## config.mk

```make
export PLATFORM = ihp-sg13g2
export DESIGN_NAME = fsm_stream_decoder
export DESIGN_NICKNAME = d
export VERILOG_FILES = /design/src/rtl/fsm_code_pkg.sv /design/src/rtl/code_state_tracker.sv /design/src/rtl/fsm_stream_decoder.sv
export SDC_FILE = /design/constraint.sdc
export NUM_CORES = 1
export LEC_CHECK = 0
export ABC_AREA = 0
export BUFFER_PORTS_ARGS = -buffer_cell sg13g2_buf_2
export CAP_MARGIN = 10
export CORE_MARGIN = 24
export CORE_UTILIZATION = 55
export DETAILED_ROUTE_END_ITERATION = 10
export PLACE_DENSITY = 0.76
export SYNTH_ARGS = -nofsm -noshare
export SYNTH_HDL_FRONTEND = slang
export SYNTH_SLANG_ARGS = --single-unit
```

## constraint.sdc

```tcl
create_clock -name clk -period 1.6 [get_ports clk]
set_clock_uncertainty 0.2 [all_clocks]
set_input_delay 0.16 -clock clk [delete_from_list [all_inputs] [get_ports clk]]
set_output_delay 0.16 -clock clk [all_outputs]
set_load 0.03 [all_outputs]
```

## src/rtl/fsm_code_pkg.sv

```systemverilog
// Shared definitions for the 4-state Mealy line code: state encodings,
// transition function and the XOR-in-S3 coding rule. The encoder and the
// decoder both import this package so the two ends of the link stay in step.
package fsm_code_pkg;

  typedef enum logic [1:0] {
    S0 = 2'b00,
    S1 = 2'b01,
    S2 = 2'b10,
    S3 = 2'b11
  } code_state_t;

  // Transition table shared by both ends of the link, driven by the source bit x.
  function automatic code_state_t next_state(input code_state_t s, input logic x);
    code_state_t n;
    case (s)
      S0:      n = x ? S1 : S2;
      S1:      n = x ? S3 : S2;
      S2:      n = x ? S3 : S1;
      S3:      n = x ? S0 : S2;
      default: n = S0;
    endcase
    return n;
  endfunction

  // The code inverts the bit only in S3. XOR is its own inverse, so the same
  // function maps x->y on the encoder side and y->x on the decoder side.
  function automatic logic code_bit(input code_state_t s, input logic b);
    return b ^ (s == S3);
  endfunction

endpackage

```

## src/rtl/code_state_tracker.sv

```systemverilog
// Decoder-side copy of the encoder state machine. It recovers the source bit
// from the coded bit and advances on each accepted bit; resync realigns it
// to S0 before any coincident bit is decoded.
module code_state_tracker
  import fsm_code_pkg::*;
(
  input  logic        clk,
  input  logic        reset,
  input  logic        accept,
  input  logic        resync,
  input  logic        in_bit,
  output logic        x,
  output code_state_t state
);

  code_state_t from_state;

  // A resync in the same cycle as a bit means that bit is decoded from S0.
  assign from_state = resync ? S0 : state;
  assign x          = code_bit(from_state, in_bit);

  // State register: advance on accept, realign on a bare resync, else hold.
  always_ff @(posedge clk) begin
    if (reset) begin
      state <= S0;
    end else if (accept) begin
      state <= next_state(from_state, x);
    end else if (resync) begin
      state <= S0;
    end
  end

endmodule

```

## src/rtl/fsm_stream_decoder.sv

```systemverilog
// Receive end of the 4-state Mealy line code. Tracks the encoder state,
// recovers source bits, assembles them into W-bit words and hands words
// downstream over a valid/ready handshake.
module fsm_stream_decoder
  import fsm_code_pkg::*;
#(
  parameter int unsigned W         = 8,
  parameter bit          LSB_FIRST = 1'b1
) (
  input  logic         clk,
  input  logic         reset,
  input  logic         in_valid,
  input  logic         in_bit,
  output logic         in_ready,
  input  logic         resync,
  output logic         dec_valid,
  output logic         dec_bit,
  output logic         out_valid,
  output logic [W-1:0] out_word,
  input  logic         out_ready,
  output logic [1:0]   state_dbg
);

  localparam int unsigned   CW   = $clog2(W);
  localparam logic [CW-1:0] LAST = CW'(W - 1);

  code_state_t   state;
  logic          x;
  logic          accept;
  logic          last_bit;
  logic [CW-1:0] cnt;
  logic [CW-1:0] cnt_eff;
  logic [CW-1:0] pos;
  logic [W-1:0]  shreg;
  logic [W-1:0]  word_next;

  // Stall only the W-th bit while a word is still pending; this uses registered
  // state alone, so out_ready never reaches in_ready combinationally.
  assign in_ready = !((cnt == LAST) && out_valid);
  assign accept   = in_valid && in_ready;

  // resync restarts the word boundary before the coincident bit is placed.
  assign cnt_eff  = resync ? '0 : cnt;
  assign last_bit = (cnt_eff == LAST);

  assign state_dbg = state;

  code_state_tracker u_tracker (
    .clk    (clk),
    .reset  (reset),
    .accept (accept),
    .resync (resync),
    .in_bit (in_bit),
    .x      (x),
    .state  (state)
  );

  // Partial word with the current recovered bit merged in at its slot.
  always_comb begin
    pos       = LSB_FIRST ? cnt_eff : (LAST - cnt_eff);
    word_next = resync ? '0 : shreg;
    word_next[pos] = x;
  end

  // Word assembly, per-bit strobe and output handshake.
  always_ff @(posedge clk) begin
    if (reset) begin
      cnt       <= '0;
      shreg     <= '0;
      out_valid <= 1'b0;
      out_word  <= '0;
      dec_valid <= 1'b0;
      dec_bit   <= 1'b0;
    end else begin
      dec_valid <= accept;
      if (accept) begin
        dec_bit <= x;
      end
      if (accept && last_bit) begin
        out_word  <= word_next;
        out_valid <= 1'b1;
        cnt       <= '0;
        shreg     <= '0;
      end else begin
        if (out_valid && out_ready) begin
          out_valid <= 1'b0;
        end
        if (accept) begin
          shreg <= word_next;
          cnt   <= cnt_eff + CW'(1);
        end else if (resync) begin
          shreg <= '0;
          cnt   <= '0;
        end
      end
    end
  end

endmodule

```

# [After elaboration in Yosys (flattened, before gate mapping)]
# Cells that the tools add are included.
[word_totals] register_bits=24 in_bits=6 out_inout_bits=14 wordCells=41
[classes] n_addsub=1 magnitude_cmp=2 n_eq_ne=5 muxes=16 bitwise_logic=1 n_reduce_logical=9
[op_table] operator="8-bit 2-to-1 mux" count=2
[op_table] operator="2-bit 2-to-1 mux" count=5
[op_table] operator="8-bit bitwise mux" count=1
[op_table] operator="2-bit one-hot mux with 4 select lines" count=1
[op_table] operator="3-bit equality test (second input constant)" count=2
[op_table] operator="3-bit 2-to-1 mux" count=2
[op_table] operator="1-bit logical AND" count=5
[op_table] operator="2-bit equality test (second input constant)" count=2
[op_table] operator="3-bit by 4-bit < comparator with 1-bit output (second input constant)" count=1
[op_table] operator="1-bit 2-to-1 mux" count=4
[op_table] operator="3-bit by 1-bit adder with 3-bit output (second input constant)" count=1
[op_table] operator="1-bit demux with 3-bit select" count=1
[op_table] operator="3-bit by 1-bit >= comparator with 1-bit output (second input constant)" count=1
[op_table] operator="2-bit by 1-bit equality test with 1-bit output (second input constant)" count=1
[op_table] operator="2-bit logical NOT" count=1
[op_table] operator="2-bit nonzero test" count=1
[op_table] operator="2-bit OR reduction" count=1
[op_table] operator="1-bit logical NOT" count=1
[op_table] operator="1-bit bitwise XOR" count=1

# [Longest topological paths before layout]
# Gate-level depths: netlist (run 1).
[depth] depth_word=7 ltp_mapped=6 mapped_depth_nobuf=4

# [Cells and area by module]
# A second synthesis (run 1) with hierarchy kept.
[hier_totals] hier_cells=139 area_unflattened_um2=2300.5
[by_module_without_submodules] mod="fsm_stream_decoder" n_inst=1 cells_each=123 area_each_um2=2042.9 seq_area_each_um2=1028.8
[by_module_without_submodules] mod="code_state_tracker" n_inst=1 cells_each=16 area_each_um2=257.6 seq_area_each_um2=98.0

# [Worst setup path after synthesis (run 1)]
# Ideal clock, no wire load.
[synth_timing] kind="register to register" from="register out_valid" to="register u_tracker.state[1]" arrival_ns=0.848 required_time_ns=1.262 path_slack_ns=0.414 stages_incl_launch_ff=6 path_buffers=1 synth_period_minus_slack_ns=1.186 cell_sequence="dfrbpq_1 > nand4_1 > buf_2 > nand2_1 > o21ai_1 > a221oi_1"
[synth_between] elab_chain_cells=4
[synth_lines] item="from (decl)" line="fsm_stream_decoder.sv:18" source="output logic out_valid,"
[synth_lines] item="from (signal assigned)" line="fsm_stream_decoder.sv:70" source="out_valid <= 1'b0;"
[synth_lines] item="from (signal assigned)" line="fsm_stream_decoder.sv:81" source="out_valid <= 1'b1;"
[synth_lines] item="from (signal assigned)" line="fsm_stream_decoder.sv:86" source="out_valid <= 1'b0;"
[synth_lines] item="1-bit logical AND" line="fsm_stream_decoder.sv:39" source="assign in_ready = !((cnt == LAST) && out_valid);"
[synth_lines] item="1-bit logical NOT" line="fsm_stream_decoder.sv:39"
[synth_lines] item="via in_ready" line="fsm_stream_decoder.sv:14" source="output logic in_ready,"
[synth_lines] item="1-bit logical AND" line="fsm_stream_decoder.sv:40" source="assign accept = in_valid && in_ready;"
[synth_lines] item="2-bit 2-to-1 mux" line="code_state_tracker.sv:26" source="end else if (accept) begin"
[synth_lines] item="to (signal assigned)" line="code_state_tracker.sv:27" source="state <= next_state(from_state, x);"
[synth_lines] item="to (decl)" line="code_state_tracker.sv:13" source="output code_state_t state"
# The timed path passes the listed nets, and every way through them passes these cells.
# A chain may end at the register's enable or synchronous reset.

# [Worst setup path after layout (run 1)]
[layout_timing] from="input port resync" to="register out_word[4]"
[layout_between] elab_chain_cells=6 word_cells_on_any_way=13 cone_classes="order compare (2); eq/ne (2); mux (6); bitwise (1); reduce/logical (2)"
[layout_lines] item="from (decl)" line="fsm_stream_decoder.sv:15" source="input logic resync,"
[layout_lines] item="3-bit 2-to-1 mux"
[layout_lines] item="3-bit by 4-bit < comparator with 1-bit output (not written as such) / 3-bit by 1-bit >= comparator with 1-bit output (equally long branches)" line="fsm_stream_decoder.sv:62" source="word_next[pos] = x;"
[layout_lines] item="1-bit logical AND (not written as such)" line="fsm_stream_decoder.sv:62"
[layout_lines] item="1-bit 2-to-1 mux (not written as such)" line="fsm_stream_decoder.sv:62"
[layout_lines] item="1-bit demux with 3-bit select" line="fsm_stream_decoder.sv:62"
[layout_lines] item="8-bit bitwise mux" line="fsm_stream_decoder.sv:62"
[layout_lines] item="to (signal assigned)" line="fsm_stream_decoder.sv:80" source="out_word <= word_next;"
[layout_lines] item="to (decl)" line="fsm_stream_decoder.sv:19" source="output logic [W-1:0] out_word,"
# Parallel ways exist; a longest one is shown, timed or not.

==> results of run 1 <==
state kept, by name (all words and copies together), names as in the netlist:
| signal | cells |
|---|---|
| out_word | 8 |
| shreg | 7 |
| cnt | 3 |
| u_tracker.state | 2 |
| dec_bit | 1 |
| dec_valid | 1 |
| out_valid | 1 |
critical path: cells and delay by family:
kind | cells | cell delay, ns
buf+inv | 3 | 0.62
compound gates | 1 | 0.07
simple gates | 3 | 0.51
cell families (layout without fill, tap and decap cells):
group	after synthesis	after routing	synth area share [%]
AND/OR/NAND/NOR	74	74	28.97
AO/OA/AOI/OAI	17	17	7.264
multiplexers	6	6	4.843
other	1	23	0.3228
flip-flops	23	23	50.12
buffers and inverters	15	46	5.892
XOR/XNOR	4	4	2.583
power breakdown:
group          switching [mW]  internal, mW
Combinational          0.0456        0.0297
Sequential            0.00528         0.782
Clock                   0.117        0.0645
per-stage QoR:
step	instances	setup WS (ns)	instance area [µm²]	utilization (%)
2_1_floorplan	162	0.4138	2408	-
3_3_place_gp	183	0.3440	2560	66.31
3_5_place_dp	183	0.2837	2560	66.31
4_1_cts	193	0.1269	2676	69.31
5_1_grt	193	0.05790	2676	69.31
6_report	193	0.1064	2676	69.31
repair_timing:
| item | in CTS | in global routing |
|---|---|---|
| hold buffers | 4 | 0 |
| endpoints found under the hold margin | 8 | 0 |
| setup buffers | 0 | 0 |
routing by layer:
metal | part of all wire, % | vias to the layer above
Metal1 | - | 569
Metal2 | 55 | 469
Metal3 | 43 | 25
Metal4 | 2.7 | 0
Metal5 | 0 | -
area by class of cell:
cell class | instances | share of cell area [%]
clock inverter | 1 | 0.2034
tie | 23 | 6.237
clock buffer | 5 | 1.695
sequential | 23 | 42.10
inverter | 6 | 1.220
multi-input combinational | 101 | 36.68
timing repair buffer | 34 | 11.86
synth_stat cells, types with 2 or more instances:
cell type  number  area, µm²
mux2_1          6      108.9
o21ai_1         4      36.29
nand3_1         7      63.50
nand4_1         6      65.32
and2_1          4      36.29
xnor2_1         3      43.55
buf_1           4      29.03
nor3_1         10      90.72
inv_1           6      32.66
dfrbpq_1       23       1127
nand2b_1        7      63.50
buf_4           2      29.03
or3_1           2      25.40
nand2_1        13      94.35
nor2_1         17      123.4
nor2b_1         4      36.29
a21oi_1        11      99.79
buf_2           2      18.14
worst paths after layout:
check / end / slack, ns / start / cells past startpoint
min: dec_valid$_SDFF_PP0_ / 0.05 / in_valid / 3
min reg2reg: dec_bit$_SDFFE_PP0P_ / 0.11 / dec_bit$_SDFFE_PP0P_ / 2
max reg2reg: out_word[4]$_SDFFE_PP0P_ / 0.29 / cnt[0]$_SDFF_PP0_ / 5
max: out_word[4]$_SDFFE_PP0P_ / 0.11 / resync / 7
==> results.sh, run 1 <==
export IMPL_taps=0
export IMPL_syn_cell_area_mm2=0.002248
export IMPL_antenna_found_initial=0
export IMPL_maxSlewViolCount=0
export IMPL_place_congestion=0.4939
export IMPL_tightest_slew_ns=0.2741
export IMPL_crit_type="in2reg"
export IMPL_cap_violations=0
export IMPL_port_buffers=19
export IMPL_final_fill_count=195
export IMPL_final_common_cell="buf_2"
export IMPL_crit_path_end_kind="flop"
export IMPL_start_util_pct=58.22
export IMPL_mostFrequentLayoutCells="24 x buf_2, 23 x dfrbpq_1, 23 x tiehi"
export IMPL_die_area_mm2=0.01253
export IMPL_status="finished clean"
export IMPL_synthCells=140
export IMPL_hpwl_um=3258
export IMPL_root_buffer="buf_2"
export IMPL_cp_start_kind="input pin"
export IMPL_ys_flop_type="dfrbpq_1"
export IMPL_hold_path_class="in2reg"
export IMPL_grt_first_pass_wirelength_um=6717
export IMPL_relSlewSlack_pct=89.07
export IMPL_synth_seq_cells=23
export IMPL_drc_errors=0
export IMPL_cts_tree="built"
export IMPL_clock_latency_ns=0.20
export IMPL_gr_total_overflow=0
export IMPL_cp_max_fo=8
export IMPL_areaGrowthSynthToFinish_pct=19.05
export IMPL_final_antenna_net_count=0
export IMPL_core_area_mm2=0.003861
export IMPL_firstDrtPassIters=4
export IMPL_grt_pass1_vias=1085
export IMPL_ios=20
export IMPL_wl_metal2_um=2256
export IMPL_clk_pin_slew_ns=0.07
export IMPL_grt_busiest_layer="Metal2"
export IMPL_p_leak_nw=85.76
export IMPL_use_metal4_pct=0
export IMPL_cts_repair_resized=0
export IMPL_path_cells="dlygate4sd3_1, buf_2, nand2b_1, or3_1, buf_1, or2_1, a21oi_1"
export IMPL_slowest_stage="dlygate4sd3_1"
export IMPL_cp_data_required_time_ns=1.46
export IMPL_die_w_um=111.9
export IMPL_drv_fanout=0
export IMPL_max_freq_ghz=0.6695
export IMPL_finalSetupViolCount=0
export IMPL_hold_violations=0
export IMPL_fin_crit_sh_pct=93.35
export IMPL_die_h_um=111.9
export IMPL_diodes=0
export IMPL_grt_max_degree=9
export IMPL_cts_htree_levels=2
export IMPL_grt_usage_pct=4.910
export IMPL_ys_seq_area_share_pct=50.12
export IMPL_rows=16
export IMPL_wl_metal3_um=1755
export IMPL_wl_um=4124
export IMPL_critPathMaxStageDelay_ns=0.37
export IMPL_cts_buffer_depth=2
export IMPL_vias=1063
export IMPL_dr_wl_metal4_um=112
export IMPL_avgSynthCellArea_um2=16.06
export IMPL_hold_slack_ns=0.04769
export IMPL_final_layout_size_suffix_gt1_share_pct=13.47
export IMPL_power_total_mw=1.044
export IMPL_fin_nets=200
export IMPL_multiInputGateArea_um2=981.6
export IMPL_wl_per_cell_um=21.37
export IMPL_setup_tns_ns=0
export IMPL_min_period_ns=1.494
export IMPL_cts_buffers=5
export IMPL_ys_warn_count=1
export IMPL_rsz0062_at_grt="false"
export IMPL_peakVddDrop_mv=3.202
export IMPL_power_density_mw_per_mm2=390.0
export IMPL_drtIter0Drc=125
export IMPL_grt_use_metal2_pct=12.97
export IMPL_final_seq_area_mm2=0.001127
export IMPL_synth_distinct_cells=27
export IMPL_cp_arrival_ns=1.36
export IMPL_routed_via_density=5.508
export IMPL_cts_sinks=23
export IMPL_use_metal3_pct=7.364
Note: power is estimated with default switching activity, not from simulation.
==> inputs of run 2 (changes only) <==
==> constraint.sdc (replaced) <==
create_clock -name clk -period 1.6 [get_ports clk]
set_clock_uncertainty 0.2 [all_clocks]
set_input_delay 0.08 -clock clk [delete_from_list [all_inputs] [get_ports clk]]
set_output_delay 0.08 -clock clk [all_outputs]
set_load 0.03 [all_outputs]
==> results.sh, run 2 (synthesis gave the netlist of run 1 again) <==
export IMPL_fin_crit_sh_pct=86.88
export IMPL_hpwl_um=3153
export IMPL_rsz0062_at_grt="false"
export IMPL_final_seq_area_mm2=0.001127
export IMPL_final_common_cell="buf_2"
export IMPL_grt_max_degree=9
export IMPL_root_buffer="buf_2"
export IMPL_mostFrequentLayoutCells="24 x buf_2, 23 x dfrbpq_1, 23 x tiehi"
export IMPL_power_internal_uw=876.6
export IMPL_grt_usage_pct=4.644
export IMPL_finalSetupViolCount=0
export IMPL_largestRegisters="out_word x8, shreg x7, cnt x3"
export IMPL_die_w_um=111.9
export IMPL_start_util_pct=58.22
export IMPL_min_period_ns=1.390
export IMPL_switching_power_uw=172.5
export IMPL_rows=16
export IMPL_vias=1045
export IMPL_firstDrtPassIters=4
export IMPL_final_layout_size_suffix_gt1_share_pct=13.40
export IMPL_relSlewSlack_pct=89.24
export IMPL_gr_total_overflow=0
export IMPL_clock_latency_ns=0.20
export IMPL_power_density_mw_per_mm2=389.7
export IMPL_cts_htree_levels=2
export IMPL_drc_errors=0
export IMPL_final_antenna_net_count=0
export IMPL_core_area_mm2=0.003861
export IMPL_peakVddDrop_mv=3.282
export IMPL_p_leak_nw=81.41
export IMPL_power_total_mw=1.049
export IMPL_grt_first_pass_wirelength_um=6386
export IMPL_setup_tns_ns=0
export IMPL_cts_tree="built"
export IMPL_maxSlewViolCount=0
export IMPL_clk_pin_slew_ns=0.06
export IMPL_hold_slack_ns=0.1053
export IMPL_cp_arrival_ns=1.25
export IMPL_fin_nets=201
export IMPL_postCtsSetupRepairBufs=0
export IMPL_multiInputGateArea_um2=981.6
export IMPL_pwr_share_comb_pct=7.2
export IMPL_wl_metal3_um=1706
export IMPL_antenna_found_initial=0
export IMPL_drtIter0Drc=64
export IMPL_seq_power_share_pct=75.0
export IMPL_cp_max_fo=6
export IMPL_hold_violations=0
export IMPL_tightest_slew_ns=0.2698
export IMPL_ios=20
export IMPL_cp_data_required_time_ns=1.46
export IMPL_cp_start_kind="input pin"
export IMPL_status="finished clean"
export IMPL_wl_metal2_um=2160
export IMPL_die_h_um=111.9
export IMPL_drv_fanout=0
export IMPL_p_sw_share_pct=16.44
export IMPL_cts_buffer_depth=2
export IMPL_die_area_mm2=0.01253
export IMPL_wl_um=3977
export IMPL_max_freq_ghz=0.7194
export IMPL_slowest_stage="dlygate4sd3_1"
export IMPL_areaGrowthSynthToFinish_pct=19.77
export IMPL_cts_sinks=23
export IMPL_routed_via_density=5.387
export IMPL_crit_type="in2reg"
export IMPL_place_congestion=0.4925
export IMPL_hold_path_class="reg2reg"
export IMPL_clkPwrFrac_pct=17.8
export IMPL_wl_per_cell_um=20.50
export IMPL_final_fill_count=206
export IMPL_grt_pass1_vias=1062
export IMPL_largest_reg_flops=8
export IMPL_top_register="out_word"
export IMPL_dr_wl_metal4_um=110
export IMPL_taps=0
export IMPL_cts_repair_resized=0
export IMPL_port_buffers=19
export IMPL_diodes=0
export IMPL_crit_path_end_kind="flop"
export IMPL_cap_violations=0
export IMPL_cts_buffers=5
export IMPL_path_cells="dlygate4sd3_1, buf_2, nand3_1, or3_1, buf_1, or2_1, a21oi_1"
export IMPL_critPathMaxStageDelay_ns=0.35
## run 2: cell types whose count changed in the layout (fill, tap and decap cells not counted)
cell,delta
dlygate4sd3_1,+1
## run 2: timing repair
item,CTS,global route
hold buffers,5,0
hold endpoints to repair,16,0
endpoints found under the setup margin,0,0
## run 2: worst paths after layout
kind	start	end	slack, ns	cells after the start
worst max register to register	cnt[0]$_SDFF_PP0_	out_word[4]$_SDFFE_PP0P_	0.29	5
worst min register to register	out_word[3]$_SDFFE_PP0P_	out_word[3]$_SDFFE_PP0P_	0.11	2
worst max-delay path	in_valid	out_word[4]$_SDFFE_PP0P_	0.21	7
worst min-delay path	out_word[3]$_SDFFE_PP0P_	out_word[3]$_SDFFE_PP0P_	0.11	2
## run 2: layer usage
metal | GRT usage (%) | part of all wire, %
Metal5 | 0 | 0
Metal4 | 0.2301 | 2.8
Metal3 | 7.335 | 43
Metal2 | 11.55 | 54
## run 2: cell type report
type	count	area share (%)
flip-flops and latches	23	41.85
multi-input cells	101	36.46
repair buffers	35	12.40
tie cells	23	6.199
clock buffers	5	1.685
inverters	6	1.213
clock inverters	1	0.2022
## run 2: through the flow
| step | cells | instance area (µm²) | setup slack [ns] | utilization (%) |
|---|---|---|---|---|
| 6_report | 194 | 2693 | 0.2099 | 69.74 |
| 5_1_grt | 194 | 2693 | 0.1425 | 69.74 |
| 4_1_cts | 194 | 2693 | 0.2161 | 69.74 |
| 3_5_place_dp | 183 | 2560 | 0.3215 | 66.31 |
| 3_3_place_gp | 183 | 2560 | 0.3845 | 66.31 |
| 2_1_floorplan | 162 | 2408 | 0.4138 | - |
## run 2: worst max-delay path: cells and delay by family
family	cells	cell delay, ns
AND/OR/NAND/NOR	3	0.52
AO/OA/AOI/OAI	1	0.06
buffers and inverters	3	0.60
## run 2: power by group through the flow
stage / clock [mW] / sequential [mW] / combinational (mW)
6_report: 0.187 / 0.787 / 0.0759
5_1_grt: 0.214 / 0.785 / 0.0836
4_1_cts: 0.191 / 0.786 / 0.0748
3_5_place_dp: 0 / 0.802 / 0.0671
3_3_place_gp: 0 / 0.801 / 0.0662
2_1_floorplan: 0 / 0.805 / 0.0450
==> inputs of run 3 (changes only) <==
- clock period: 1.6 -> 1.32 ns (I/O delays scaled with it)
==> results.sh, run 3 (synthesis gave the netlist of run 1 again) <==
export IMPL_status="finished clean"
export IMPL_areaGrowthSynthToFinish_pct=21.39
export IMPL_r2r_start="cnt[2]$_SDFF_PP0_"
export IMPL_cap_violations=0
export IMPL_die_h_um=111.9
export IMPL_firstDrtPassIters=4
export IMPL_die_w_um=111.9
export IMPL_grt_usage_pct=5.109
export IMPL_rsz0062_at_grt="false"
export IMPL_top_register="out_word"
export IMPL_power_total_mw=1.275
export IMPL_r2r_slack_ns=0.09
export IMPL_root_buffer="buf_2"
export IMPL_drv_fanout=0
export IMPL_hold_path_class="in2reg"
export IMPL_grt_max_degree=9
export IMPL_final_area_mm2=0.002729
export IMPL_tightest_slew_ns=0.1730
export IMPL_cts_tree="built"
export IMPL_core_area_mm2=0.003861
export IMPL_final_antenna_net_count=0
export IMPL_maxSlewViolCount=0
export IMPL_setup_tns_ns=0
export IMPL_antenna_found_initial=0
export IMPL_min_period_ns=1.246
export IMPL_start_util_pct=58.22
export IMPL_fin_crit_sh_pct=94.42
export IMPL_final_layout_size_suffix_gt1_share_pct=15.15
export IMPL_ios=20
export IMPL_use_metal4_pct=0.1534
export IMPL_r2r_end="u_tracker.state[1]$_SDFF_PP0_"
export IMPL_taps=0
export IMPL_grt_busiest_layer="Metal2"
export IMPL_wl_per_cell_um=21.64
export IMPL_largest_reg_flops=8
export IMPL_dp_slack_ns=0.08829
export IMPL_worstHoldPathCells=4
export IMPL_drc_errors=0
export IMPL_timing_final_ws_setup_ns=0.07366
export IMPL_dp_cells=184
export IMPL_cp_data_required_time_ns=1.20
export IMPL_cp_max_fo=6
export IMPL_min_to="u_tracker.state[0]$_SDFF_PP0_"
export IMPL_crit_type="in2reg"
export IMPL_clk_pin_slew_ns=0.08
export IMPL_rows=16
export IMPL_finalSetupViolCount=0
export IMPL_reg2reg_depth=4
export IMPL_p_leak_nw=82.52
export IMPL_cts_sinks=23
export IMPL_stdcell_count=198
export IMPL_dr_wl_metal4_um=216
export IMPL_cts_buffers=5
export IMPL_grt_pass1_vias=1066
export IMPL_cts_htree_levels=2
export IMPL_fin_nets=205
export IMPL_cp_start_kind="input pin"
export IMPL_routed_via_density=5.626
export IMPL_cts_buffer_depth=2
export IMPL_place_congestion=0.4868
export IMPL_hold_violations=0
export IMPL_postLayoutCoreUtil_pct=70.68
export IMPL_final_common_cell="buf_2"
export IMPL_hpwl_um=3264
export IMPL_wl_metal2_um=2256
export IMPL_hold_path_startpoint="resync"
export IMPL_wl_um=4284
export IMPL_cp_arrival_ns=1.13
export IMPL_die_area_mm2=0.01253
export IMPL_largestRegisters="out_word x8, shreg x7, cnt x3"
export IMPL_port_buffers=19
export IMPL_gr_total_overflow=0
export IMPL_drtIter0Drc=177
export IMPL_crit_path_end_kind="flop"
export IMPL_grt_use_metal2_pct=13.62
export IMPL_wl_metal3_um=1812
export IMPL_vias=1114
export IMPL_clock_latency_ns=0.21
export IMPL_relSlewSlack_pct=93.10
export IMPL_place_area_mm2=0.002567
export IMPL_max_freq_ghz=0.8023
export IMPL_diodes=0
export IMPL_grt_first_pass_wirelength_um=6933
export IMPL_use_metal3_pct=7.451
export IMPL_mostFrequentLayoutCells="26 x buf_2, 23 x tiehi, 22 x dfrbpq_1"
export IMPL_hold_slack_ns=0.01057
export IMPL_power_density_mw_per_mm2=467.1
export IMPL_peakVddDrop_mv=3.288
## run 3: cell types whose count changed in the layout (fill, tap and decap cells not counted), sizes merged
| cell | previous run | this run |
|---|---|---|
| buf | 35 | 39 |
## run 3: routing by layer
layer   share of wire (%)  up-vias
Metal3                 42       36
Metal1                  -      579
Metal5                  0        -
Metal2                 53      499
Metal4                5.0        0
## run 3: layout make-up
| type | instances | area [µm²] |
|---|---|---|
| inverter | 6 | 32.66 |
| sequential | 23 | 1129 |
| timing repair buffer | 39 | 366.5 |
| clock buffer | 5 | 45.36 |
| fill | 194 | 1132 |
| clock inverter | 1 | 5.443 |
| tie | 23 | 166.9 |
| multi-input combinational | 101 | 983.4 |
## run 3: worst max-delay path, stage by stage
cell	delay [ns]
dlygate4sd3_1	0.34
buf_2	0.10
nand3_1	0.14
or3_2	0.24
buf_1	0.12
nand2_1	0.05
a21oi_1	0.06
## run 3: repair_timing
action                                  in CTS  in global routing
hold endpoints to repair                    22                  0
endpoints found under the setup margin       0                 17
hold buffers                                 5                  0
gates resized for setup                      0                  4
setup buffers                                0                  3
## run 3: worst max path at each step
| stage | start | to | slack [ns] |
|---|---|---|---|
| global placement | u_tracker.state[1]$_SDFF_PP0_ | shreg[4]$_SDFF_PP0_ | 0.13 |
| detailed placement | cnt[2]$_SDFF_PP0_ | out_word[1]$_SDFFE_PP0P_ | 0.09 |
| CTS | in_valid | out_word[6]$_SDFFE_PP0P_ | 0.01 |
| finish | in_valid | out_word[4]$_SDFFE_PP0P_ | 0.07 |
| floorplan | out_valid$_SDFFE_PP0P_ | u_tracker.state[1]$_SDFF_PP0_ | 0.13 |
| global route | in_valid | out_word[4]$_SDFFE_PP0P_ | 0.005 |
## run 3: where the power goes
part           total, mW  switching [mW]  internal (mW)
Combinational     0.0943          0.0558         0.0384
Sequential         0.955         0.00731          0.947
Clock              0.226           0.147         0.0782
